The PDK used here is ASAP7 with modified .lib files: the timing, capacitance and power values were changed, while the .lef, .gds and wire RC files are unchanged. All results below are for the modified .lib, and differ from what the original PDK gives.

<file path="config.mk">
export PLATFORM = asap7
export DESIGN_NAME = scanline_scheduler_flat
export DESIGN_NICKNAME = d
export VERILOG_FILES = /design/src/rtl/scanline_scheduler_pkg.sv /design/src/rtl/scanline_scheduler_if.sv /design/src/rtl/scanline_scheduler_y_span_clip.sv /design/src/rtl/scanline_scheduler.sv /design/src/flat_wrapper.sv
export SDC_FILE = /design/constraint.sdc
export NUM_CORES = 1
export LEC_CHECK = 0
export BUFFER_PORTS_ARGS = -buffer_cell BUFx2_ASAP7_75t_R
export CAP_MARGIN = 20
export CORE_MARGIN = 2.5
export CORE_UTILIZATION = 27
export CORNER = TC
export DETAILED_ROUTE_END_ITERATION = 12
export GPL_TIMING_DRIVEN = 0
export REMOVE_ABC_BUFFERS = 1
export SLEW_MARGIN = 10
export SYNTH_ARGS = -nofsm -noshare
export SYNTH_HDL_FRONTEND = slang
export SYNTH_SLANG_ARGS = --single-unit
export TC_NLDM_LIB_FILES = /design/modified/asap7sc7p5t_AO_RVT_TT_nldm_211120.lib /design/modified/asap7sc7p5t_INVBUF_RVT_TT_nldm_220122.lib /design/modified/asap7sc7p5t_OA_RVT_TT_nldm_211120.lib /design/modified/asap7sc7p5t_SIMPLE_RVT_TT_nldm_211120.lib /design/modified/asap7sc7p5t_SEQ_RVT_TT_nldm_220123.lib
</file>
<file path="constraint.sdc">
# times in ps, capacitances in fF
create_clock -name clk -period 1020 [get_ports clk]
set_input_delay 153 -clock clk [delete_from_list [all_inputs] [get_ports clk]]
set_output_delay 153 -clock clk [all_outputs]
set_load 2 [all_outputs]
</file>
<file path="src/rtl/scanline_scheduler_pkg.sv">
// Shared geometry/colour types and screen constants for the raster pipeline.
// Pure declarations: no latency, no flow control.
package scanline_scheduler_pkg;

    localparam int HEIGHT = 480;

    typedef struct packed {
        logic signed [15:0] x;
        logic signed [15:0] y;
    } Point2D;

    typedef struct packed {
        logic signed [15:0] x;
        logic signed [15:0] y;
        logic signed [15:0] z;
    } Point3D;

    typedef struct packed {
        Point3D v0;
        Point3D v1;
        Point3D v2;
    } Triangle3D;

    typedef struct packed {
        logic [7:0] r;
        logic [7:0] g;
        logic [7:0] b;
    } Color;

    function automatic logic signed [15:0] smin(input logic signed [15:0] a,
                                                input logic signed [15:0] b);
        return (a < b) ? a : b;
    endfunction

    function automatic logic signed [15:0] smax(input logic signed [15:0] a,
                                                input logic signed [15:0] b);
        return (a > b) ? a : b;
    endfunction

endpackage

</file>
<file path="src/rtl/scanline_scheduler_if.sv">
// Bundle of the triangle intake handshake, colorfill request bus and status lines.
// Wiring only: no latency; intake is valid/ready, colorfill is request/done.
interface scanline_scheduler_if;
    import scanline_scheduler_pkg::*;

    logic               tri_valid;
    Triangle3D          tri_in;
    Color               tri_color;
    logic               tri_ready;

    logic               fill_en;
    logic signed [15:0] fill_height;
    Triangle3D          fill_tri;
    Color               fill_color;
    logic               fill_done;

    logic               busy;
    logic               tri_done;
    logic [15:0]        tri_count;
    logic               timeout_err;
    logic               clear_err;

    modport master (
        input  tri_valid, tri_in, tri_color, fill_done, clear_err,
        output tri_ready, fill_en, fill_height, fill_tri, fill_color,
               busy, tri_done, tri_count, timeout_err
    );

    modport slave (
        output tri_valid, tri_in, tri_color, fill_done, clear_err,
        input  tri_ready, fill_en, fill_height, fill_tri, fill_color,
               busy, tri_done, tri_count, timeout_err
    );

endinterface

</file>
<file path="src/rtl/scanline_scheduler_y_span_clip.sv">
// Signed min/max of three vertex heights clipped to the visible rows 0..SCREEN_H-1.
// Purely combinational; empty_o flags a span that lies entirely off screen.
module scanline_scheduler_y_span_clip
    import scanline_scheduler_pkg::*;
#(
    parameter int SCREEN_H = HEIGHT
) (
    input  logic signed [15:0] y0_i,
    input  logic signed [15:0] y1_i,
    input  logic signed [15:0] y2_i,
    output logic signed [15:0] ymin_o,
    output logic signed [15:0] ymax_o,
    output logic               empty_o
);
    localparam logic signed [15:0] YTOP = 16'(SCREEN_H - 1);

    logic signed [15:0] lo;
    logic signed [15:0] hi;

    always_comb begin
        lo      = smin(smin(y0_i, y1_i), y2_i);
        hi      = smax(smax(y0_i, y1_i), y2_i);
        ymin_o  = smax(lo, 16'sd0);
        ymax_o  = smin(hi, YTOP);
        empty_o = (ymin_o > ymax_o);
    end

endmodule

</file>
<file path="src/rtl/scanline_scheduler.sv">
// Per-triangle scanline sequencer feeding colorfill one line at a time, with a per-line watchdog.
// First request 2 cycles after accept, next 2 cycles after each fill_done; tri_ready only in IDLE.
module scanline_scheduler
    import scanline_scheduler_pkg::*;
#(
    parameter int SCREEN_H = HEIGHT,
    parameter int TIMEOUT  = 4096
) (
    input  logic                 clk,
    input  logic                 rst,
    scanline_scheduler_if.master bus
);
    typedef enum logic [2:0] {
        S_IDLE,
        S_SETUP,
        S_ISSUE,
        S_WAIT_LINE,
        S_NEXT,
        S_DONE
    } state_t;

    localparam int              WD_W    = (TIMEOUT > 2) ? $clog2(TIMEOUT) : 1;
    localparam logic [WD_W-1:0] WD_LAST = WD_W'(TIMEOUT - 1);

    state_t             state_q;
    logic signed [15:0] cur_y_q;
    logic signed [15:0] ymax_q;
    logic [WD_W-1:0]    wd_q;
    Triangle3D          fill_tri_q;
    Color               fill_color_q;
    logic               fill_en_q;
    logic               tri_ready_q;
    logic               busy_q;
    logic               tri_done_q;
    logic               timeout_err_q;
    logic [15:0]        tri_count_q;

    logic signed [15:0] cur_y_d;
    logic [15:0]        tri_count_d;
    logic [WD_W-1:0]    wd_d;

    logic signed [15:0] span_min;
    logic signed [15:0] span_max;
    logic               span_empty;

    scanline_scheduler_y_span_clip #(
        .SCREEN_H (SCREEN_H)
    ) u_span (
        .y0_i    (fill_tri_q.v0.y),
        .y1_i    (fill_tri_q.v1.y),
        .y2_i    (fill_tri_q.v2.y),
        .ymin_o  (span_min),
        .ymax_o  (span_max),
        .empty_o (span_empty)
    );

    assign cur_y_d     = cur_y_q + 16'sd1;
    assign tri_count_d = tri_count_q + 16'd1;
    assign wd_d        = wd_q + WD_W'(1);

    // The watchdog counts from the ISSUE cycle, so the abort lands exactly TIMEOUT cycles after fill_en.
    always_ff @(posedge clk or posedge rst) begin
        if (rst) begin
            state_q       <= S_IDLE;
            cur_y_q       <= '0;
            ymax_q        <= '0;
            wd_q          <= '0;
            fill_tri_q    <= '0;
            fill_color_q  <= '0;
            fill_en_q     <= 1'b0;
            tri_ready_q   <= 1'b1;
            busy_q        <= 1'b0;
            tri_done_q    <= 1'b0;
            timeout_err_q <= 1'b0;
            tri_count_q   <= '0;
        end else begin
            fill_en_q  <= 1'b0;
            tri_done_q <= 1'b0;
            if (bus.clear_err) begin
                timeout_err_q <= 1'b0;
            end

            case (state_q)
                S_IDLE: begin
                    if (bus.tri_valid) begin
                        fill_tri_q   <= bus.tri_in;
                        fill_color_q <= bus.tri_color;
                        tri_ready_q  <= 1'b0;
                        busy_q       <= 1'b1;
                        state_q      <= S_SETUP;
                    end
                end
                S_SETUP: begin
                    cur_y_q <= span_min;
                    ymax_q  <= span_max;
                    if (span_empty) begin
                        tri_done_q  <= 1'b1;
                        tri_count_q <= tri_count_d;
                        state_q     <= S_DONE;
                    end else begin
                        fill_en_q <= 1'b1;
                        wd_q      <= '0;
                        state_q   <= S_ISSUE;
                    end
                end
                S_ISSUE: begin
                    wd_q    <= wd_d;
                    state_q <= S_WAIT_LINE;
                end
                S_WAIT_LINE: begin
                    if (bus.fill_done) begin
                        state_q <= S_NEXT;
                    end else if (wd_q == WD_LAST) begin
                        timeout_err_q <= 1'b1;
                        tri_done_q    <= 1'b1;
                        tri_count_q   <= tri_count_d;
                        state_q       <= S_DONE;
                    end else begin
                        wd_q <= wd_d;
                    end
                end
                S_NEXT: begin
                    if (cur_y_q == ymax_q) begin
                        tri_done_q  <= 1'b1;
                        tri_count_q <= tri_count_d;
                        state_q     <= S_DONE;
                    end else begin
                        cur_y_q   <= cur_y_d;
                        fill_en_q <= 1'b1;
                        wd_q      <= '0;
                        state_q   <= S_ISSUE;
                    end
                end
                S_DONE: begin
                    tri_ready_q <= 1'b1;
                    busy_q      <= 1'b0;
                    state_q     <= S_IDLE;
                end
                default: begin
                    tri_ready_q <= 1'b1;
                    busy_q      <= 1'b0;
                    state_q     <= S_IDLE;
                end
            endcase
        end
    end

    assign bus.tri_ready   = tri_ready_q;
    assign bus.fill_en     = fill_en_q;
    assign bus.fill_height = cur_y_q;
    assign bus.fill_tri    = fill_tri_q;
    assign bus.fill_color  = fill_color_q;
    assign bus.busy        = busy_q;
    assign bus.tri_done    = tri_done_q;
    assign bus.tri_count   = tri_count_q;
    assign bus.timeout_err = timeout_err_q;

endmodule

</file>
<file path="src/flat_wrapper.sv">
// flat-port wrapper written by rule: the top's interface ports become plain ports
module scanline_scheduler_flat import scanline_scheduler_pkg::*;
#(
    parameter int SCREEN_H = HEIGHT,
    parameter int TIMEOUT  = 4096
)
  (clk, rst, bus_tri_valid, bus_tri_in, bus_tri_color, bus_fill_done, bus_clear_err, bus_tri_ready, bus_fill_en, bus_fill_height, bus_fill_tri, bus_fill_color, bus_busy, bus_tri_done, bus_tri_count, bus_timeout_err);
  scanline_scheduler_if bus_i ();
  input  logic clk;
  input  logic rst;
  input wire logic [$bits(bus_i.tri_valid)-1:0] bus_tri_valid;
  input wire logic [$bits(bus_i.tri_in)-1:0] bus_tri_in;
  input wire logic [$bits(bus_i.tri_color)-1:0] bus_tri_color;
  input wire logic [$bits(bus_i.fill_done)-1:0] bus_fill_done;
  input wire logic [$bits(bus_i.clear_err)-1:0] bus_clear_err;
  output wire logic [$bits(bus_i.tri_ready)-1:0] bus_tri_ready;
  output wire logic [$bits(bus_i.fill_en)-1:0] bus_fill_en;
  output wire logic [$bits(bus_i.fill_height)-1:0] bus_fill_height;
  output wire logic [$bits(bus_i.fill_tri)-1:0] bus_fill_tri;
  output wire logic [$bits(bus_i.fill_color)-1:0] bus_fill_color;
  output wire logic [$bits(bus_i.busy)-1:0] bus_busy;
  output wire logic [$bits(bus_i.tri_done)-1:0] bus_tri_done;
  output wire logic [$bits(bus_i.tri_count)-1:0] bus_tri_count;
  output wire logic [$bits(bus_i.timeout_err)-1:0] bus_timeout_err;
  assign bus_i.tri_valid = bus_tri_valid;
  assign bus_i.tri_in = bus_tri_in;
  assign bus_i.tri_color = bus_tri_color;
  assign bus_i.fill_done = bus_fill_done;
  assign bus_i.clear_err = bus_clear_err;
  assign bus_tri_ready = bus_i.tri_ready;
  assign bus_fill_en = bus_i.fill_en;
  assign bus_fill_height = bus_i.fill_height;
  assign bus_fill_tri = bus_i.fill_tri;
  assign bus_fill_color = bus_i.fill_color;
  assign bus_busy = bus_i.busy;
  assign bus_tri_done = bus_i.tri_done;
  assign bus_tri_count = bus_i.tri_count;
  assign bus_timeout_err = bus_i.timeout_err;
  scanline_scheduler #(.SCREEN_H(SCREEN_H), .TIMEOUT(TIMEOUT)) u_core (.clk(clk), .rst(rst), .bus(bus_i));
endmodule
</file>
<file path="asap7_excerpts/config.mk">
# Some lines of asap7/config.mk
# A value set with ?= is a default, which the design's own settings replace.
export DONT_USE_CELLS          = *x1p*_ASAP7* *xp*_ASAP7*
export DONT_USE_CELLS          += SDF* ICG*
export IO_PLACER_H             ?= M4
export IO_PLACER_V             ?= M5
export PLACE_DENSITY ?= 0.60
export MIN_ROUTING_LAYER       ?= M2
export MIN_CLK_ROUTING_LAYER   ?= M4
export MAX_ROUTING_LAYER       ?= M7
</file>
<file path="asap7_excerpts/tech.lef">
# Some lines of asap7/lef/asap7_tech_1x_201209.lef
LAYER M1
  TYPE ROUTING ;
  DIRECTION VERTICAL ;
  PITCH 0.036 ;
  WIDTH 0.018 ;
END M1
LAYER M2
  TYPE ROUTING ;
  DIRECTION HORIZONTAL ;
  WIDTH 0.018 ;
  PITCH 0.045 0.036 ;
END M2
LAYER M3
  TYPE ROUTING ;
  DIRECTION VERTICAL ;
  PITCH 0.036 ;
  WIDTH 0.018 ;
END M3
LAYER M4
  TYPE ROUTING ;
  DIRECTION HORIZONTAL ;
  PITCH 0.048 ;
  WIDTH 0.024 ;
END M4
LAYER M5
  TYPE ROUTING ;
  DIRECTION VERTICAL ;
  PITCH 0.048 ;
  WIDTH 0.024 ;
END M5
LAYER M6
  TYPE ROUTING ;
  DIRECTION HORIZONTAL ;
  PITCH 0.064 ;
  WIDTH 0.032 ;
END M6
LAYER M7
  TYPE ROUTING ;
  DIRECTION VERTICAL ;
  PITCH 0.064 ;
  WIDTH 0.032 ;
  TYPE ROUTING ;
  DIRECTION VERTICAL ;
END M7
# Some lines of asap7/lef/asap7sc7p5t_28_R_1x_220121a.lef
SITE asap7sc7p5t
  CLASS CORE ;
  SIZE 0.054 BY 0.270 ;
END asap7sc7p5t
</file>
<file path="asap7_excerpts/setRC.tcl">
# Some lines of asap7/setRC.tcl
# Resistance in kohm and capacitance in fF, per um of wire. Final timing uses extracted values instead.
set_layer_rc -layer M2 -resistance 4.62311E-02 -capacitance 1.84542E-01
set_layer_rc -layer M3 -resistance 3.63251E-02 -capacitance 1.53955E-01
set_layer_rc -layer M4 -resistance 2.03083E-02 -capacitance 1.89434E-01
set_layer_rc -layer M5 -resistance 1.93005E-02 -capacitance 1.71593E-01
set_layer_rc -layer M6 -resistance 1.18619E-02 -capacitance 1.76146E-01
set_layer_rc -layer M7 -resistance 1.25311E-02 -capacitance 1.47030E-01
set_wire_rc -signal -resistance 3.23151E-02 -capacitance 1.73323E-01
set_wire_rc -clock -resistance 5.13971E-02 -capacitance 1.44549E-01
</file>
<file path="asap7_excerpts/modified/cells.lib">
/* modified .lib: these are not the original PDK's values */
/* Excerpt of the modified library that the flow read. Cells: for some kinds of gate, the type with
   the most instances after synthesis of the first run. It also covers part of the worst setup path
   after layout of the first run. Delay tables are given for some arcs of that path, cut to the rows
   and columns near its slews and loads. Where several tables fit an arc's edges, the slowest sets
   its delay; tables that set no delay on this path are left out. Further tables are examples, with
   their first few index points only. All files have the units and conditions of the first. Other
   cells, attributes and tables are omitted. */
/* /design/modified/asap7sc7p5t_AO_RVT_TT_nldm_211120.lib (modified) */
library (asap7sc7p5t_AO_RVT_TT_nldm_211120) {
  delay_model : table_lookup;
  capacitive_load_unit (1,ff);
  leakage_power_unit : "1pW";
  time_unit : "1ps";
  voltage_unit : "1V";
  nom_voltage : 0.7;
  lu_table_template (delay_template_7x7_x1) {
    variable_1 : input_net_transition;
    variable_2 : total_output_net_capacitance;
  }
  cell (AO21x1_ASAP7_75t_R) {
    area : 0.08748;
    leakage_power () {
      value : 111.626;
    }
    pin (Y) {
      direction : output;
      function : "(A1 * A2) + (B)";
      max_capacitance : 46.08;
    }
    pin (A1) {
      direction : input;
      capacitance : 0.556025;
    }
    pin (A2) {
      direction : input;
      capacitance : 0.57002;
    }
    pin (B) {
      direction : input;
      capacitance : 0.570737;
    }
  }
  cell (AO22x2_ASAP7_75t_R) {
    area : 0.1458;
    pin (Y) {
      direction : output;
      function : "(A1 * A2) + (B1 * B2)";
      max_capacitance : 92.16;
      timing () {
        related_pin : "B2";
        timing_sense : positive_unate;
        timing_type : combinational;
        when : "(!A1 * A2 * B1)";
        cell_rise (delay_template_7x7_x1) {
          index_1 ("20, 40, 80");
          index_2 ("5.76, 11.52, 23.04");
          values ( \
            "34.8683, 46.2606, 68.3283", \
            "40.2274, 51.6379, 73.7222", \
            "47.4973, 59.0784, 81.3067" \
          );
        }
      }
    }
    pin (A1) {
      direction : input;
      capacitance : 0.510194;
    }
    pin (A2) {
      direction : input;
      capacitance : 0.558678;
    }
    pin (B1) {
      direction : input;
      capacitance : 0.546109;
    }
    pin (B2) {
      direction : input;
      capacitance : 0.584891;
    }
  }
}
/* /design/modified/asap7sc7p5t_INVBUF_RVT_TT_nldm_220122.lib (modified) */
library (asap7sc7p5t_INVBUF_RVT_TT_nldm_211120) {
  lu_table_template (delay_template_7x7_x1) {
    variable_1 : input_net_transition;
    variable_2 : total_output_net_capacitance;
  }
  power_lut_template (power_template_7x7_x1) {
    variable_1 : input_transition_time;
    variable_2 : total_output_net_capacitance;
  }
  cell (BUFx2_ASAP7_75t_R) {
    area : 0.0729;
    leakage_power () {
      value : 115.962;
    }
    pin (Y) {
      direction : output;
      function : "A";
      max_capacitance : 92.16;
      internal_power () {
        related_pin : "A";
        rise_power (power_template_7x7_x1) {
          index_1 ("5, 10, 20");
          index_2 ("1.44, 2.88");
          values ( \
            "0.0955862, 0.100157", \
            "0.0935814, 0.097773", \
            "0.0894086, 0.0920843" \
          );
        }
      }
    }
    pin (A) {
      direction : input;
      capacitance : 0.448794;
    }
  }
  cell (BUFx6f_ASAP7_75t_R) {
    area : 0.1458;
    pin (Y) {
      direction : output;
      function : "A";
      max_capacitance : 184.32;
      timing () {
        related_pin : "A";
        timing_sense : positive_unate;
        timing_type : combinational;
        cell_fall (delay_template_7x7_x1) {
          index_1 ("40, 80");
          index_2 ("2.88, 5.76, 11.52");
          values ( \
            "43.3652, 47.0677, 53.2666", \
            "56.5698, 60.6001, 67.0578" \
          );
        }
      }
    }
    pin (A) {
      direction : input;
      capacitance : 1.01041;
    }
  }
  cell (INVx1_ASAP7_75t_R) {
    area : 0.04374;
    leakage_power () {
      value : 39.9039;
    }
    pin (Y) {
      direction : output;
      function : "!A";
      max_capacitance : 46.08;
      timing () {
        related_pin : "A";
        timing_sense : negative_unate;
        timing_type : combinational;
        cell_rise (delay_template_7x7_x1) {
          index_1 ("5, 10, 20");
          index_2 ("0.72, 1.44");
          values ( \
            "6.42365, 9.15236", \
            "8.0904, 10.8028", \
            "10.7817, 14.1998" \
          );
        }
      }
    }
    pin (A) {
      direction : input;
      capacitance : 0.557935;
    }
  }
}
/* /design/modified/asap7sc7p5t_OA_RVT_TT_nldm_211120.lib (modified) */
library (asap7sc7p5t_OA_RVT_TT_nldm_211120) {
  lu_table_template (delay_template_7x7_x1) {
    variable_1 : input_net_transition;
    variable_2 : total_output_net_capacitance;
  }
  power_lut_template (power_template_7x7_x1) {
    variable_1 : input_transition_time;
    variable_2 : total_output_net_capacitance;
  }
  cell (OA21x2_ASAP7_75t_R) {
    area : 0.10206;
    leakage_power () {
      value : 234.725;
    }
    pin (Y) {
      direction : output;
      function : "(A1 * B) + (A2 * B)";
      max_capacitance : 92.16;
      internal_power () {
        related_pin : "B";
        when : "(!A1 * A2)";
        rise_power (power_template_7x7_x1) {
          index_1 ("5, 10");
          index_2 ("1.44, 2.88, 5.76");
          values ( \
            "0.101263, 0.106156, 0.111121", \
            "0.0991041, 0.10385, 0.108942" \
          );
        }
      }
    }
    pin (A1) {
      direction : input;
      capacitance : 0.377185;
    }
    pin (A2) {
      direction : input;
      capacitance : 0.397726;
    }
    pin (B) {
      direction : input;
      capacitance : 0.389405;
    }
  }
  cell (OAI21x1_ASAP7_75t_R) {
    area : 0.11664;
    pin (Y) {
      direction : output;
      function : "(!A1 * !A2) + (!B)";
      max_capacitance : 46.08;
      timing () {
        related_pin : "A2";
        timing_sense : negative_unate;
        timing_type : combinational;
        cell_rise (delay_template_7x7_x1) {
          index_1 ("5, 10, 20");
          index_2 ("0.72, 1.44");
          values ( \
            "17.1515, 21.8594", \
            "19.4069, 24.1279", \
            "23.5028, 28.5664" \
          );
        }
      }
    }
    pin (A1) {
      direction : input;
      capacitance : 0.756432;
    }
    pin (A2) {
      direction : input;
      capacitance : 0.647698;
    }
    pin (B) {
      direction : input;
      capacitance : 0.850469;
    }
  }
}
/* /design/modified/asap7sc7p5t_SIMPLE_RVT_TT_nldm_211120.lib (modified) */
library (asap7sc7p5t_SIMPLE_RVT_TT_nldm_211120) {
  lu_table_template (delay_template_7x7_x1) {
    variable_1 : input_net_transition;
    variable_2 : total_output_net_capacitance;
  }
  cell (AND3x1_ASAP7_75t_R) {
    area : 0.08748;
    leakage_power () {
      value : 115.874;
    }
    pin (Y) {
      direction : output;
      function : "(A * B * C)";
      max_capacitance : 46.08;
    }
    pin (A) {
      direction : input;
      capacitance : 0.583857;
    }
    pin (B) {
      direction : input;
      capacitance : 0.547485;
    }
    pin (C) {
      direction : input;
      capacitance : 0.546767;
    }
  }
  cell (AND4x1_ASAP7_75t_R) {
    area : 0.10206;
    pin (Y) {
      direction : output;
      function : "(A * B * C * D)";
      max_capacitance : 46.08;
      timing () {
        related_pin : "A";
        timing_sense : positive_unate;
        timing_type : combinational;
        cell_fall (delay_template_7x7_x1) {
          index_1 ("10, 20");
          index_2 ("5.76, 11.52, 23.04");
          values ( \
            "32.1813, 50.4936, 87.0606", \
            "35.4949, 53.8143, 90.3922" \
          );
        }
      }
    }
    pin (A) {
      direction : input;
      capacitance : 0.588674;
    }
    pin (B) {
      direction : input;
      capacitance : 0.546996;
    }
    pin (C) {
      direction : input;
      capacitance : 0.543811;
    }
    pin (D) {
      direction : input;
      capacitance : 0.562101;
    }
  }
  cell (MAJx2_ASAP7_75t_R) {
    area : 0.13122;
    leakage_power () {
      value : 169.111;
    }
    pin (Y) {
      direction : output;
      function : "(A * B) + (A * C) + (B * C)";
      max_capacitance : 92.16;
      timing () {
        related_pin : "A";
        timing_sense : positive_unate;
        timing_type : combinational;
        cell_rise (delay_template_7x7_x1) {
          index_1 ("5, 10, 20");
          index_2 ("1.44, 2.88, 5.76");
          values ( \
            "28.1304, 33.122, 41.5975", \
            "30.0453, 35.027, 43.502", \
            "34.2442, 39.2065, 47.6805" \
          );
        }
      }
    }
    pin (A) {
      direction : input;
      capacitance : 0.519928;
    }
    pin (B) {
      direction : input;
      capacitance : 0.981108;
    }
    pin (C) {
      direction : input;
      capacitance : 0.834339;
    }
  }
  cell (NAND2x1_ASAP7_75t_R) {
    area : 0.08748;
    leakage_power () {
      value : 107.658;
    }
    pin (Y) {
      direction : output;
      function : "(!A) + (!B)";
      max_capacitance : 46.08;
      timing () {
        related_pin : "A";
        timing_sense : negative_unate;
        timing_type : combinational;
        cell_rise (delay_template_7x7_x1) {
          index_1 ("5, 10");
          index_2 ("0.72, 1.44, 2.88");
          values ( \
            "9.85825, 12.6742, 18.1667", \
            "11.4879, 14.3963, 19.8704" \
          );
        }
      }
    }
    pin (A) {
      direction : input;
      capacitance : 0.990183;
    }
    pin (B) {
      direction : input;
      capacitance : 0.990331;
    }
  }
  cell (NOR2x1_ASAP7_75t_R) {
    area : 0.08748;
    leakage_power () {
      value : 80.4215;
    }
    pin (Y) {
      direction : output;
      function : "(!A * !B)";
      max_capacitance : 46.08;
      timing () {
        related_pin : "A";
        timing_sense : negative_unate;
        timing_type : combinational;
        cell_rise (delay_template_7x7_x1) {
          index_1 ("5, 10");
          index_2 ("0.72, 1.44, 2.88");
          values ( \
            "10.7305, 13.9744, 20.3647", \
            "12.469, 15.7384, 22.162" \
          );
        }
      }
    }
    pin (A) {
      direction : input;
      capacitance : 0.730993;
    }
    pin (B) {
      direction : input;
      capacitance : 0.742541;
    }
  }
  cell (OR2x2_ASAP7_75t_R) {
    area : 0.08748;
    leakage_power () {
      value : 121.651;
    }
    pin (Y) {
      direction : output;
      function : "(A) + (B)";
      max_capacitance : 92.16;
    }
    pin (A) {
      direction : input;
      capacitance : 0.435777;
    }
    pin (B) {
      direction : input;
      capacitance : 0.447857;
    }
  }
  cell (OR4x2_ASAP7_75t_R) {
    area : 0.11664;
    pin (Y) {
      direction : output;
      function : "(A) + (B) + (C) + (D)";
      max_capacitance : 92.16;
      timing () {
        related_pin : "C";
        timing_sense : positive_unate;
        timing_type : combinational;
        cell_fall (delay_template_7x7_x1) {
          index_1 ("10, 20");
          index_2 ("2.88, 5.76, 11.52");
          values ( \
            "78.3688, 89.8323, 108.421", \
            "81.4489, 92.9518, 111.546" \
          );
        }
      }
    }
    pin (A) {
      direction : input;
      capacitance : 0.511057;
    }
    pin (B) {
      direction : input;
      capacitance : 0.474356;
    }
    pin (C) {
      direction : input;
      capacitance : 0.471559;
    }
    pin (D) {
      direction : input;
      capacitance : 0.486535;
    }
  }
  cell (TIEHIx1_ASAP7_75t_R) {
    area : 0.04374;
    leakage_power () {
      value : 0.745308;
    }
    pin (H) {
      direction : output;
      function : "1";
    }
  }
  cell (XNOR2x1_ASAP7_75t_R) {
    area : 0.17496;
    pin (Y) {
      direction : output;
      function : "(A * B) + (!A * !B)";
      max_capacitance : 46.08;
      timing () {
        related_pin : "A";
        timing_sense : negative_unate;
        timing_type : combinational;
        when : "!B";
        cell_rise (delay_template_7x7_x1) {
          index_1 ("10, 20, 40");
          index_2 ("0.72, 1.44, 2.88");
          values ( \
            "16.3037, 20.425, 28.5453", \
            "20.6359, 25.2021, 33.2014", \
            "27.0554, 32.8373, 42.5521" \
          );
        }
      }
    }
    pin (A) {
      direction : input;
      capacitance : 1.01811;
    }
    pin (B) {
      direction : input;
      capacitance : 1.01595;
    }
  }
  cell (XNOR2x2_ASAP7_75t_R) {
    area : 0.16038;
    leakage_power () {
      value : 231.806;
    }
    pin (Y) {
      direction : output;
      function : "(A * B) + (!A * !B)";
      max_capacitance : 92.16;
    }
    pin (A) {
      direction : input;
      capacitance : 0.651679;
    }
    pin (B) {
      direction : input;
      capacitance : 0.630033;
    }
  }
}
/* /design/modified/asap7sc7p5t_SEQ_RVT_TT_nldm_220123.lib (modified) */
library (asap7sc7p5t_SEQ_RVT_TT_nldm_220123) {
  lu_table_template (delay_template_7x7) {
    variable_1 : input_net_transition;
    variable_2 : total_output_net_capacitance;
  }
  power_lut_template (passive_power_template_7x1) {
    variable_1 : input_transition_time;
  }
  cell (DFFASRHQNx1_ASAP7_75t_R) {
    area : 0.37908;
    leakage_power () {
      value : 441.489;
    }
    pin (QN) {
      direction : output;
      function : "IQN";
      max_capacitance : 46.08;
      timing () {
        related_pin : "CLK";
        timing_sense : non_unate;
        timing_type : rising_edge;
        cell_fall (delay_template_7x7) {
          index_1 ("20, 40, 80");
          index_2 ("1.44, 2.88");
          values ( \
            "94.8254, 108.459", \
            "103.323, 116.961", \
            "115.65, 129.292" \
          );
        }
      }
    }
    pin (CLK) {
      direction : input;
      capacitance : 0.337916;
      internal_power () {
        when : "(!D * !RESETN * !SETN * !QN)";
        rise_power (passive_power_template_7x1) {
          index_1 ("5, 10, 20");
          values ( \
            "0.146858, 0.145259, 0.142575" \
          );
        }
      }
    }
    pin (D) {
      direction : input;
      capacitance : 0.410026;
    }
    pin (RESETN) {
      direction : input;
      capacitance : 0.540047;
    }
    pin (SETN) {
      direction : input;
      capacitance : 0.787999;
    }
    ff (IQN,IQNN) {
      clear : "!SETN";
      clocked_on : "CLK";
      next_state : "!D";
      preset : "!RESETN";
    }
  }
}
</file>
# results with the modified .lib
=== Word-level counts from Yosys, hierarchy flattened ===
Index checks and enable logic that the tools add are counted.

* Bits in registers: 236
* Input bits: 173

* $add $sub $neg: 3
* $lt $le $gt $ge: 7
* Eq/ne operators: 15
* Multiplexer cells: 40
* Bitwise operators: 1
* Reduce and logical (&&, ||, !) cells: 11

{| class="wikitable"
|+ Operators by type and width
! operator !! count
|-
| 16-bit two-way mux || 11
|-
| 16-bit greater-than comparator || 3
|-
| 12-bit two-way mux || 4
|-
| 12-bit one-hot mux with 4 select lines || 1
|-
| 16-bit one-hot mux with 3 select lines || 1
|-
| 16-bit < comparator || 2
|-
| 16-bit one-hot mux with 2 select lines || 1
|-
| 16-bit by 1-bit adder with 16-bit output (second input constant) || 1
|-
| 16-bit by 2-bit adder with 16-bit output (second input constant) || 1
|-
| 16-bit == test || 1
|-
| 16-bit by 1-bit greater-than comparator with 1-bit output (second input constant) || 1
|-
| 16-bit by 10-bit < comparator with 1-bit output (second input constant) || 1
|-
| 3-bit two-way mux || 5
|-
| 3-bit one-hot mux with 5 select lines || 1
|-
| 12-bit by 1-bit adder with 12-bit output (second input constant) || 1
|-
| 12-bit == test (second input constant) || 1
|-
| 1-bit two-way mux || 12
|-
| 2-bit != test (second input constant) || 5
|-
| 5-bit AND reduction || 2
|-
| 2-bit AND reduction || 4
|-
| 3-bit by 2-bit == test with 1-bit output (second input constant) || 2
|-
| 2-bit by 1-bit != test with 1-bit output (second input constant) || 3
|-
| 1-bit one-hot mux with 2 select lines || 3
|-
| 4-bit nonzero test || 1
|-
| other kinds (9) || 9
|}

=== Logic depth before layout (Yosys ltp) ===
Gate-level depths: netlist of the first run.

* Depth in word-level cells: 9
* Gate-level depth with buffers: 29
* Mapped depth without buffers: 20

=== Hierarchy ===
From an unflattened synthesis of the first run, not the netlist that was laid out.

* Cell total of the unflattened synthesis: 1920
* Area, all modules: 237.523 µm²

{| class="wikitable"
|+ Modules (own cells, without submodules)
! module !! times used !! cells each !! area an instance (µm²)
|-
| scanline_scheduler || 1 || 1323 || 179.378
|-
| scanline_scheduler_y_span_clip || 1 || 597 || 58.145
|}

=== Worst setup path after synthesis of the first run ===
No wires, ideal clock.

* Path kind: reg2reg
* From: register u_core.fill_tri_q, in the netlist u_core.bus.fill_tri[70]
* To: register u_core.wd_q[1]
* Library setup time: 28.5 ps
* Arrival: 1118.4 ps
* Data required time: 991.5 ps
* Setup slack: -126.8 ps
* Stages on the path, launching flop included: 26
* Path through: DFFASRHQNx1 XNOR2x1 OA211x2 OA21x2 AO21x1 AO22x2 BUFx3 AND3x1 OA21x2 OR4x1 AOI22x1 AOI221x1 BUFx6f OR5x1 AOI21x1 AO221x1 XNOR2x2 OR3x1 AO32x1 OR4x1 BUFx6f NAND3x1 BUFx4f AO21x1 OA21x2 BUFx3

* Cells in the longest elaborated chain, start to end: 9

{| class="wikitable"
|+ RTL lines
! what !! RTL line !! RTL
|-
| start, declared || scanline_scheduler.sv:29 || <nowiki>Triangle3D fill_tri_q;</nowiki>
|-
| start signal, assigned || scanline_scheduler.sv:86 || <nowiki>fill_tri_q <= bus.tri_in;</nowiki>
|-
| 16-bit < comparator or 16-bit greater-than comparator (tied branches) || scanline_scheduler_pkg.sv:32, scanline_scheduler_pkg.sv:37 ||
|-
| 16-bit two-way mux (on tied branches) || scanline_scheduler_pkg.sv:32, scanline_scheduler_pkg.sv:37 ||
|-
| 16-bit < comparator or 16-bit greater-than comparator (tied branches) || scanline_scheduler_pkg.sv:32, scanline_scheduler_pkg.sv:37 ||
|-
| 16-bit two-way mux (on tied branches) || scanline_scheduler_pkg.sv:32, scanline_scheduler_pkg.sv:37 ||
|-
| 16-bit by 1-bit greater-than comparator with 1-bit output or 16-bit by 10-bit < comparator with 1-bit output (tied branches) || scanline_scheduler_pkg.sv:37, scanline_scheduler_pkg.sv:32 ||
|-
| 16-bit two-way mux (on tied branches) || scanline_scheduler_pkg.sv:37, scanline_scheduler_pkg.sv:32 ||
|-
| 16-bit greater-than comparator * || scanline_scheduler_y_span_clip.sv:25 || <nowiki>empty_o = (ymin_o > ymax_o);</nowiki>
|-
| 2-bit != test (no line) * || -- ||
|-
| 5-bit AND reduction (no line) * || -- ||
|-
| end signal, assigned || scanline_scheduler.sv:107 || <nowiki>wd_q <= wd_d;</nowiki>
|-
| end signal, assigned || scanline_scheduler.sv:119 || <nowiki>wd_q <= wd_d;</nowiki>
|-
| end, declared || scanline_scheduler.sv:28 || <nowiki>logic [WD_W-1:0] wd_q;</nowiki>
|}

Mark *: on every way between the ends. The rest lies on a longest branch, timed or not.
A chain may end at the register's enable or synchronous reset.

=== Worst setup path after layout of the first run ===
* From: register u_core.fill_tri_q, in the netlist u_core.bus.fill_tri[117]
* To: register u_core.tri_count_q[12], in the netlist u_core.bus.tri_count[12]

* Cells in the longest elaborated chain, start to end: 9

{| class="wikitable"
|+ RTL lines
! what !! RTL line !! RTL
|-
| 16-bit < comparator or 16-bit greater-than comparator (tied branches) || scanline_scheduler_pkg.sv:32, scanline_scheduler_pkg.sv:37 ||
|-
| 16-bit two-way mux (on tied branches) || scanline_scheduler_pkg.sv:32, scanline_scheduler_pkg.sv:37 ||
|-
| 16-bit < comparator or 16-bit greater-than comparator (tied branches) || scanline_scheduler_pkg.sv:32, scanline_scheduler_pkg.sv:37 ||
|-
| 16-bit two-way mux (on tied branches) || scanline_scheduler_pkg.sv:32, scanline_scheduler_pkg.sv:37 ||
|-
| 16-bit by 1-bit greater-than comparator with 1-bit output or 16-bit by 10-bit < comparator with 1-bit output (tied branches) || scanline_scheduler_pkg.sv:37, scanline_scheduler_pkg.sv:32 ||
|-
| 16-bit two-way mux (on tied branches) || scanline_scheduler_pkg.sv:37, scanline_scheduler_pkg.sv:32 ||
|-
| 16-bit greater-than comparator * || scanline_scheduler_y_span_clip.sv:25 ||
|-
| 2-bit by 1-bit != test with 1-bit output (no line) * || -- ||
|-
| 5-bit AND reduction (no line) * || -- ||
|-
| end signal, assigned || scanline_scheduler.sv:98 || <nowiki>tri_count_q <= tri_count_d;</nowiki>
|-
| end signal, assigned || scanline_scheduler.sv:116 || <nowiki>tri_count_q <= tri_count_d;</nowiki>
|-
| end signal, assigned || scanline_scheduler.sv:125 || <nowiki>tri_count_q <= tri_count_d;</nowiki>
|-
| end, declared || scanline_scheduler.sv:36 || <nowiki>logic [15:0] tri_count_q;</nowiki>
|}

Marks and branches as above.

=== Use of the excerpt's cells after synthesis of the first run ===
{| class="wikitable"
|+ Cells by type
! cell !! count !! total area (µm²)
|-
| BUFx2 || 261 || 19.027
|-
| OA21x2 || 238 || 24.290
|-
| DFFASRHQNx1 || 236 || 89.463
|-
| INVx1 || 227 || 9.929
|-
| OR2x2 || 195 || 17.059
|-
| AO21x1 || 81 || 7.086
|-
| NAND2x1 || 73 || 6.386
|-
| XNOR2x2 || 35 || 5.613
|-
| OAI21x1 || 33 || 3.849
|-
| AND3x1 || 33 || 2.887
|-
| AND4x1 || 22 || 2.245
|-
| NOR2x1 || 20 || 1.750
|-
| MAJx2 || 10 || 1.312
|-
| XNOR2x1 || 8 || 1.400
|-
| BUFx6f || 6 || 0.875
|-
| AO22x2 || 2 || 0.292
|-
| TIEHIx1 || 1 || 0.044
|-
| types not in the excerpt (31) || 296 || 35.648
|-
| all cells || 1777 || 229.154
|}

=== Worst setup path after layout of the first run, arc by arc ===
With extracted wires. A load is pins plus wire; the timer also models wire resistance, so a delay can differ from the table's value at that load.

* Path kind: reg2reg
* Clock arrival at the launching flip-flop: 140.6 ps

{| class="wikitable"
|+ Arcs
! cell !! pins !! edge in and out !! input wire delay (ps) !! input transition (ps) !! fanout !! load (fF) !! cell delay (ps)
|-
| DFFASRHQNx1 || CLK->QN || rise->fall || 0.0 || 20.9 || 3 || 2.75 || 107.4
|-
| XNOR2x1 || B->Y || fall->fall || 0.5 || 56.5 || 1 || 0.48 || 43.6
|-
| OA211x2 || B->Y || fall->fall || 0.0 || 21.9 || 2 || 1.75 || 69.2
|-
| BUFx3 || A->Y || fall->fall || 0.3 || 27.5 || 1 || 0.90 || 37.3
|-
| AND4x1 || A->Y || fall->fall || 0.1 || 11.7 || 5 || 7.04 || 35.8
|-
| AND2x2 || B->Y || fall->fall || 1.7 || 53.2 || 14 || 10.96 || 49.4
|-
| OA21x2 || A2->Y || fall->fall || 1.1 || 44.1 || 3 || 2.19 || 61.4
|-
| OA21x2 || A2->Y || fall->fall || 0.1 || 24.4 || 1 || 0.81 || 46.6
|-
| OR4x1 || D->Y || fall->fall || 0.1 || 15.3 || 2 || 2.02 || 70.2
|-
| AOI22x1 || A1->Y || fall->rise || 0.3 || 36.7 || 1 || 1.93 || 25.5
|-
| AOI221x1 || B2->Y || rise->fall || 0.5 || 30.5 || 2 || 2.69 || 29.1
|-
| BUFx6f || A->Y || fall->fall || 0.4 || 46.4 || 7 || 5.65 || 48.8
|-
| BUFx4f || A->Y || fall->fall || 0.3 || 20.2 || 5 || 3.90 || 38.1
|-
| OAI21x1 || A2->Y || fall->rise || 0.3 || 18.4 || 2 || 1.27 || 26.6
|-
| AO22x2 || B2->Y || rise->rise || 0.1 || 45.0 || 8 || 6.28 || 41.4
|-
| AO221x1 || B1->Y || rise->rise || 1.2 || 33.9 || 2 || 1.51 || 34.2
|-
| XNOR2x2 || B->Y || rise->fall || 0.1 || 20.7 || 2 || 1.17 || 53.1
|-
| OR3x1 || B->Y || fall->fall || 0.1 || 15.4 || 1 || 1.12 || 49.3
|-
| AO32x1 || B1->Y || fall->fall || 0.2 || 22.7 || 2 || 1.19 || 34.1
|-
| OR4x2 || C->Y || fall->fall || 0.1 || 14.3 || 7 || 5.46 || 89.4
|-
| AO21x1 || A1->Y || fall->fall || 1.4 || 52.2 || 3 || 1.93 || 35.6
|-
| OR5x1 || E->Y || fall->fall || 0.3 || 18.3 || 1 || 1.08 || 78.0
|-
| XNOR2x1 || A->Y || fall->rise || 0.1 || 29.7 || 1 || 0.63 || 23.1
|}

* Arrival: 1277.1 ps
* Data required time: 1132.2 ps
* Setup slack: -144.9 ps

# results with the modified .lib
==> out/metrics.cfg, run 1 <==
[die]
core.rowCount = 107
die_h_um = 34.1
start_util_pct = 27.3
ios = 378
die_x_um = 34.1
dieArea_um2 = 1160
core_um2 = 839

[cells_and_area]
fin_cells = 2521
final_cell_mix = 379 x BUFx2, 238 x OA21x2, 236 x DFFASRHQNx1, 236 x TIEHIx1, 226 x INVx1
drive_above_1_share_pct = 48.7
syn2layout_area_growth_pct = 20.1
antenna_cells = 0
utilization_pct = 32.8
final_nets = 2414
final_common_cell = BUFx2

[critical_path]
crit_type = flop to flop
cp_cell_sequence = XNOR2x1, OA211x2, BUFx3, AND4x1, AND2x2, OA21x2, OA21x2, OR4x1, AOI22x1, AOI221x1, BUFx6f, BUFx4f, OAI21x1, AO22x2, AO221x1, XNOR2x2, OR3x1, AO32x1, OR4x2, AO21x1, OR5x1, XNOR2x1
critPathTopFamily = compound AO/OA/AOI/OAI gates
cp_data_arrival_time_ps = 1277
crit_slowest_cell = DFFASRHQNx1
critical-path-max-stage-delay_ps = 107
required_ps = 1132
crit_fanout = 14
crit_path_start_kind = flop
endpoint_kind = flop
r2r_slack_ps = -145
path_buf_inv = 3

[clocking]
tritoncts = built
cts_root_buf = BUFx8
path_clk_slew_ps = 23
cts_made_buffers = 18
cts_buffer_depth = 3
cts.sinks = 236
clk-insertion-delay-late_ps = 146
htree_levels = 1

[routing]
via_per_inst = 7.01
drt_pass1_iterations = 4
wl_m2_um = 2420
routed_wl_um = 7170
avgRoutedWirePerCell_um = 2.84
drt_iter0_drc = 439
dr_wl_m4_um = 1240
route.vias.total = 17700
antenna_left = 0
top_layer = M6
wl_m3_um = 3150
drc = 0

[synthesis]
synth-seq-cells = 236
yosys.area.top_type = DFFASRHQNx1
avgSynthCellArea_um2 = 0.129
synth.area.top_cells = DFFASRHQNx1 39%, OA21x2 11%, BUFx2 8.3%, OR2x2 7.4%, INVx1 4.3%
syn_inst = 1777
ys_seq_area_share_pct = 39.0
synth_top_area_share_pct = 39.0
synth.distinct_cells = 48
synth_top_flop_cell = DFFASRHQNx1
ys_async_sr_fraction_pct = 100
yosys_warnings = 1
netlist_area_um2 = 229

[sta]
fin_ws_ps = -145
setup_violations = 32
hold_violations = 0
fin_crit_sh_pct = 114
slew_violations = 0
slew-limit-headroom_pct = 16.6
post-route-min-period_ps = 1165
maxClockFrequency_ghz = 0.858
rsz0062_at_grt = yes
skew_ps = 14.7
worst_slew_pin_slew_ps = 267
tns_ps = -3921

[placed_design]
place_hpwl_um = 5620
preCtsSetupSlack_ps = -440
port_buffers = 377
dp.cells = 2401
globalplace.congestion = 0.576

[flow_run]
drv_cap = 0

[hold_path]
min_path_type = input port to asynchronous set/reset pin

[global_route]
track_usage_pct = 7.14
grt_max_degree = 70
grt-ovfl-total = 0
grt_pass1_wl_um = 10200
grt_pass1_vias = 16100

[outcome]
status = complete, but fails checks
violations = setup timing

[per-stage QoR]
step                cell area [um^2]  hold slack, ps
global route                     275            5.98
finish                           275            13.0
CTS                              274            11.1
floorplan                        218            78.6
detailed placement               258            84.6
global placement                 253            81.6
[registers in the layout, indices dropped and copies added (netlist names), 3 cells and up]
| signal | count |
|---|---|
| u_core.bus.fill_color | 24 |
| u_core.bus.fill_height | 16 |
| u_core.bus.fill_tri | 144 |
| u_core.bus.tri_count | 16 |
| u_core.state_q | 3 |
| u_core.wd_q | 12 |
| u_core.ymax_q | 16 |
[metal layers]
metal | vias up | GRT usage, %
M7 | - | 0
M6 | 0 | 0
M5 | 6 | 2.18
M4 | 202 | 5.38
M3 | 1339 | 13.4
M2 | 9704 | 14.2
M1 | 6423 | -
[timing repair]
| item | CTS | global route |
|---|---|---|
| gates resized for setup | 25 | 2 |
| setup buffers | 67 | 6 |
| cloned | 12 | 1 |
| pin swaps | 37 | 9 |
| setup endpoints to repair | 61 | 33 |
| hold buffers | 0 | 0 |
[cell type report]
cell class | count | area [um^2]
clock inverters | 7 | 0.933
multi-input cells | 1038 | 110
repair buffers | 479 | 39.6
well taps | 268 | 7.81
flip-flops and latches | 236 | 89.5
clock buffers | 25 | 6.56
tie cells | 236 | 10.3
inverters | 232 | 10.3
fillers | 3907 | 564
[logic make-up after synthesis]
kind of cell             Yosys count  synth area share, %
XOR/XNOR                          61                 4.32
AND/OR/NAND/NOR                  470                 18.6
adder cells (fa/ha/maj)           10                0.573
AO/OA/AOI/OAI                    485                 23.6
buffers and inverters            514                 13.8
other                              1               0.0191
flip-flops                       236                 39.0
[worst paths after layout]
| kind | cells past startpoint | end | startpoint |
|---|---|---|---|
| worst max-delay path | 22 | u_core.bus.tri_count[12] | u_core.bus.fill_tri[117] |
| worst min-delay path | 2 | u_core.bus.fill_color[2] | rst |
| worst max register to register | 22 | u_core.bus.tri_count[12] | u_core.bus.fill_tri[117] |
| worst min register to register | 1 | u_core.bus.tri_ready | u_core.bus.tri_ready |
| max in group asynchronous | 4 | u_core.bus.fill_height[14] | rst |
| min in group clk | 2 | u_core.bus.timeout_err | bus_clear_err |
[Yosys cell counts (19+ instances only)]
library cell and number:
BUFx2 261, OA21x2 238, DFFASRHQNx1 236, INVx1 227, OR2x2 195, AO21x1 81
NAND2x1 73, OR3x1 55, XNOR2x2 35, AO221x1 34, AND3x1 33, OAI21x1 33
AND2x2 30, AND4x1 22, OR4x1 21, NOR2x1 20, OA211x2 19
Power of run 1 is left out: the tool's default activity adds up to more than one toggle a clock period on the data nets, which glitch-free logic cannot reach.
==> inputs of run 2 (changes only) <==
--- a/config.mk
+++ b/config.mk
@@ -7,7 +7,7 @@
 export LEC_CHECK = 0
 export BUFFER_PORTS_ARGS = -buffer_cell BUFx2_ASAP7_75t_R
 export CAP_MARGIN = 20
-export CORE_MARGIN = 2.5
+export CORE_MARGIN = 1.5
 export CORE_UTILIZATION = 27
 export CORNER = TC
 export DETAILED_ROUTE_END_ITERATION = 12
@@ -16,5 +16,7 @@
 export SLEW_MARGIN = 10
 export SYNTH_ARGS = -nofsm -noshare
 export SYNTH_HDL_FRONTEND = slang
+export SYNTH_HIERARCHICAL = 1
+export SYNTH_MINIMUM_KEEP_SIZE = 0
 export SYNTH_SLANG_ARGS = --single-unit
 export TC_NLDM_LIB_FILES = /design/modified/asap7sc7p5t_AO_RVT_TT_nldm_211120.lib /design/modified/asap7sc7p5t_INVBUF_RVT_TT_nldm_220122.lib /design/modified/asap7sc7p5t_OA_RVT_TT_nldm_211120.lib /design/modified/asap7sc7p5t_SIMPLE_RVT_TT_nldm_211120.lib /design/modified/asap7sc7p5t_SEQ_RVT_TT_nldm_220123.lib
# results with the modified .lib
==> run 2 against run 1 <==
Compared with the run above:
- the run still ends with setup timing unresolved
- via count up 3.6%
- hold slack lost 1.4 ps
- fmax is 15% lower
- first-iteration DRC count is 0.68% lower
- global-route usage increased by 0.28 points
- register-to-register slack worse by 210 ps
- clock skew decreased by 3.5 ps
- flip-flop and latch count unchanged
- critical path depth up 3
- sequential share of layout area down 0.32 points
- wire length fell by 3.6%
- critical endpoint is now u_core/bus.tri_count[9]
==> out/metrics.cfg, run 2 <==
[outcome]
status = complete, but fails checks  ; unchanged
violations = setup timing  ; unchanged

[sta]
setup_violations = 44  ; was 32
maxClockFrequency_ghz = 0.727  ; was 0.858 GHz
fin_crit_sh_pct = 135  ; was 114%
timing.hold.ws_ps = 11.6  ; was 13.0 ps
slew_violations = 0  ; unchanged
hold_violations = 0  ; unchanged
fin_ws_ps = -356  ; was -145 ps
post-route-min-period_ps = 1376  ; was 1165 ps
slew-limit-headroom_pct = 28.5  ; was 16.6%
rsz0062_at_grt = yes  ; unchanged
worst_slew_pin_slew_ps = 229  ; was 267 ps
skew_ps = 11.2  ; was 14.7 ps
tns_ps = -11387  ; was -3921 ps

[critical_path]
endpoint_kind = flop  ; unchanged
crit_fanout = 7  ; was 14
required_ps = 1130  ; was 1132 ps
crit_path_start_kind = flop  ; unchanged
cp_data_arrival_time_ps = 1486  ; was 1277 ps
crit_type = flop to flop  ; unchanged

[global_route]
grt_max_degree = 70  ; unchanged
grt-ovfl-total = 0  ; unchanged
grt_pass1_wl_um = 9980  ; was 10200 um
grt_pass1_vias = 16200  ; was 16100
track_usage_pct = 7.41  ; was 7.14%

[cells_and_area]
largest_reg_flops = 144  ; unchanged
fill_cells = 4154  ; was 3907
final_cell_mix = 379 x BUFx2, 279 x INVx1, 244 x AO21x1, 237 x OA21x2  ; was 379 x BUFx2, 238 x OA21x2, 236 x DFFASRHQNx1, 236 x TIEHIx1, 226 x INVx1
final_common_cell = BUFx2  ; unchanged
antenna_cells = 0  ; unchanged
syn2layout_area_growth_pct = 17.0  ; was 20.1%
regArea_um2 = 89.5  ; unchanged
drive_above_1_share_pct = 39.2  ; was 48.7%
final_nets = 2472  ; was 2414
multi_input_area_um2 = 112  ; was 110 um^2

[die]
die_x_um = 32.7  ; was 34.1 um
start_util_pct = 27.2  ; was 27.3%
core.rowCount = 109  ; was 107
core_um2 = 872  ; was 839 um^2
dieArea_um2 = 1070  ; was 1160 um^2
die_h_um = 32.7  ; was 34.1 um
ios = 378  ; unchanged

[clocking]
tritoncts = built  ; unchanged
cts_buffer_depth = 3  ; unchanged
cts.sinks = 236  ; unchanged
path_clk_slew_ps = 26  ; was 23 ps
cts_made_buffers = 17  ; was 18
htree_levels = 1  ; unchanged
clk-insertion-delay-late_ps = 142  ; was 146 ps
cts_root_buf = BUFx8  ; unchanged

[synthesis]
avgSynthCellArea_um2 = 0.124  ; was 0.129 um^2
synth_top_flop_cell = DFFASRHQNx1  ; unchanged
synth.distinct_cells = 44  ; was 48
synth_top_area_share_pct = 37.7  ; was 39.0%
synth_common_cells = 317 x BUFx2, 287 x INVx1, 244 x AO21x1, 237 x OA21x2, 236 x DFFASRHQNx1  ; was 261 x BUFx2, 238 x OA21x2, 236 x DFFASRHQNx1, 227 x INVx1, 195 x OR2x2
yosys.area.top_type = DFFASRHQNx1  ; unchanged
yosys_warnings = 34  ; was 1
syn_inst = 1920  ; was 1777
netlist_area_um2 = 238  ; was 229 um^2
synthMostInstantiatedCell = BUFx2  ; unchanged
synth.area.top_cells = DFFASRHQNx1 38%, OA21x2 10%, BUFx2 9.7%, AO21x1 9.0%, INVx1 5.3%  ; was DFFASRHQNx1 39%, OA21x2 11%, BUFx2 8.3%, OR2x2 7.4%, INVx1 4.3%
ys_async_sr_fraction_pct = 100  ; unchanged
ys_seq_area_share_pct = 37.7  ; was 39.0%
synth-seq-cells = 236  ; unchanged

[routing]
route.vias.total = 18300  ; was 17700
drt_iter0_drc = 436  ; was 439
routed_wl_um = 6910  ; was 7170 um
drc = 0  ; unchanged
avgRoutedWirePerCell_um = 2.68  ; was 2.84 um
via_per_inst = 7.10  ; was 7.01
drt_pass1_iterations = 6  ; was 4
antenna_left = 0  ; unchanged

[pwr]
ir_worst_vdd_mv = 2.60
power_density_nw_per_um2 = 6760
p_leak_uw = 0.226

[hold_path]
min_path_type = input port to asynchronous set/reset pin  ; unchanged

[placed_design]
globalplace.congestion = 0.573  ; was 0.576
port_buffers = 377  ; unchanged
place_hpwl_um = 5170  ; was 5620 um
preCtsSetupSlack_ps = -761  ; was -440 ps

[flow_run]
drv_cap = 0  ; unchanged

[run 2: cell types whose count changed after synthesis, moves of 15 or more]
cell     before  now
AO21x1       81  244
OR2x2       195   32
INVx1       227  287
BUFx2       261  317
AND3x1       33   53
NAND2x1      73   93
AO221x1      34   19
OA211x2      19   34
OAI21x1      33   18
[run 2: kinds of logic (layout without fill, tap and decap cells)]
logic type,after synthesis,in the layout,synth area share (%)
adder cells (fa/ha/maj),13,13,0.718
flip-flops,236,236,37.7
XOR/XNOR,53,53,3.63
AND/OR/NAND/NOR,358,360,13.8
other,2,237,0.0368
AO/OA/AOI/OAI,640,646,28.5
buffers and inverters,618,762,15.7
[run 2: repair_timing]
action                                 in CTS  in global routing
hold buffers                                0                  0
endpoints found under the hold margin       0                  0
setup endpoints to repair                  62                 49
setup buffers                              29                  8
cloned                                      9                  2
pin swaps                                  26                 21
gates resized for setup                    23                  8
[run 2: area by class of cell]
class                      instances  share of cell area, %
multi-input combinational       1072                   40.4
sequential                       236                   32.2
timing repair buffer             448                   13.9
inverter                         287                   4.57
tie                              237                   3.73
tap                              273                   2.86
clock buffer                      21                   2.08
clock inverter                     6                  0.262
[run 2: layer usage]
metal	share of wire [%]	global-route usage, %	vias up	routed length [um]
M7	0	0	-	0
M6	0	0	0	0
M5	2.9	1.31	6	198
M4	14	4.46	174	997
M3	45	13.9	1259	3090
M2	38	16.8	10100	2630
M1	-	-	6743	-
[run 2: critical path, stage by stage (launching register included)]
cell	delay, ps
DFFASRHQNx1	90
INVx2	15
XNOR2x1	31
OA211x2	63
OA211x2	72
OA211x2	79
AO221x2	53
BUFx6f	44
AND3x1	25
OA21x2	43
OR5x1	82
AO31x2	33
OA211x2	85
OR4x1	70
OA21x2	38
OR4x1	56
OA21x2	49
XNOR2x1	32
OR4x1	63
OR5x1	76
OA221x2	64
INVx1	10
OA33x2	52
BUFx6f	43
AOI211x1	18
XNOR2x2	53
[run 2: through the flow]
step           total power [uW]  cells  instance area (um^2)  util, %
2_1_floorplan              1320   1824                   223        -
3_3_place_gp               1620   2474                   259     29.6
3_5_place_dp               1640   2506                   266     30.5
4_1_cts                    1870   2571                   277     31.7
5_1_grt                    1980   2580                   278     31.9
6_report                   1880   2580                   278     31.9
[run 2: worst paths after layout]
| kind | endpoint | slack (ps) | cells after the start | start |
|---|---|---|---|---|
| min | u_core/bus.fill_tri[93] | 12 | 2 | rst |
| max in group asynchronous | u_core/bus.tri_ready | 722 | 5 | rst |
| max | u_core/bus.tri_count[9] | -356 | 25 | u_core/bus.fill_tri[121] |
| min in group clk | u_core/bus.timeout_err | 29 | 2 | bus_clear_err |
| min reg2reg | u_core/bus.timeout_err | 86 | 1 | u_core/bus.timeout_err |
| max reg2reg | u_core/bus.tri_count[9] | -356 | 25 | u_core/bus.fill_tri[121] |
[run 2: where the power goes]
group / total (uW) / switching (uW) / leakage, uW / internal, uW
clock: 156 / 89.3 / 0.00815 / 67.0
combinational: 1400 / 865 / 0.151 / 539
sequential: 319 / 62.3 / 0.0663 / 256
total: 1880 / 1020 / 0.226 / 862
No activity file was read; power rests on OpenSTA's default activity.
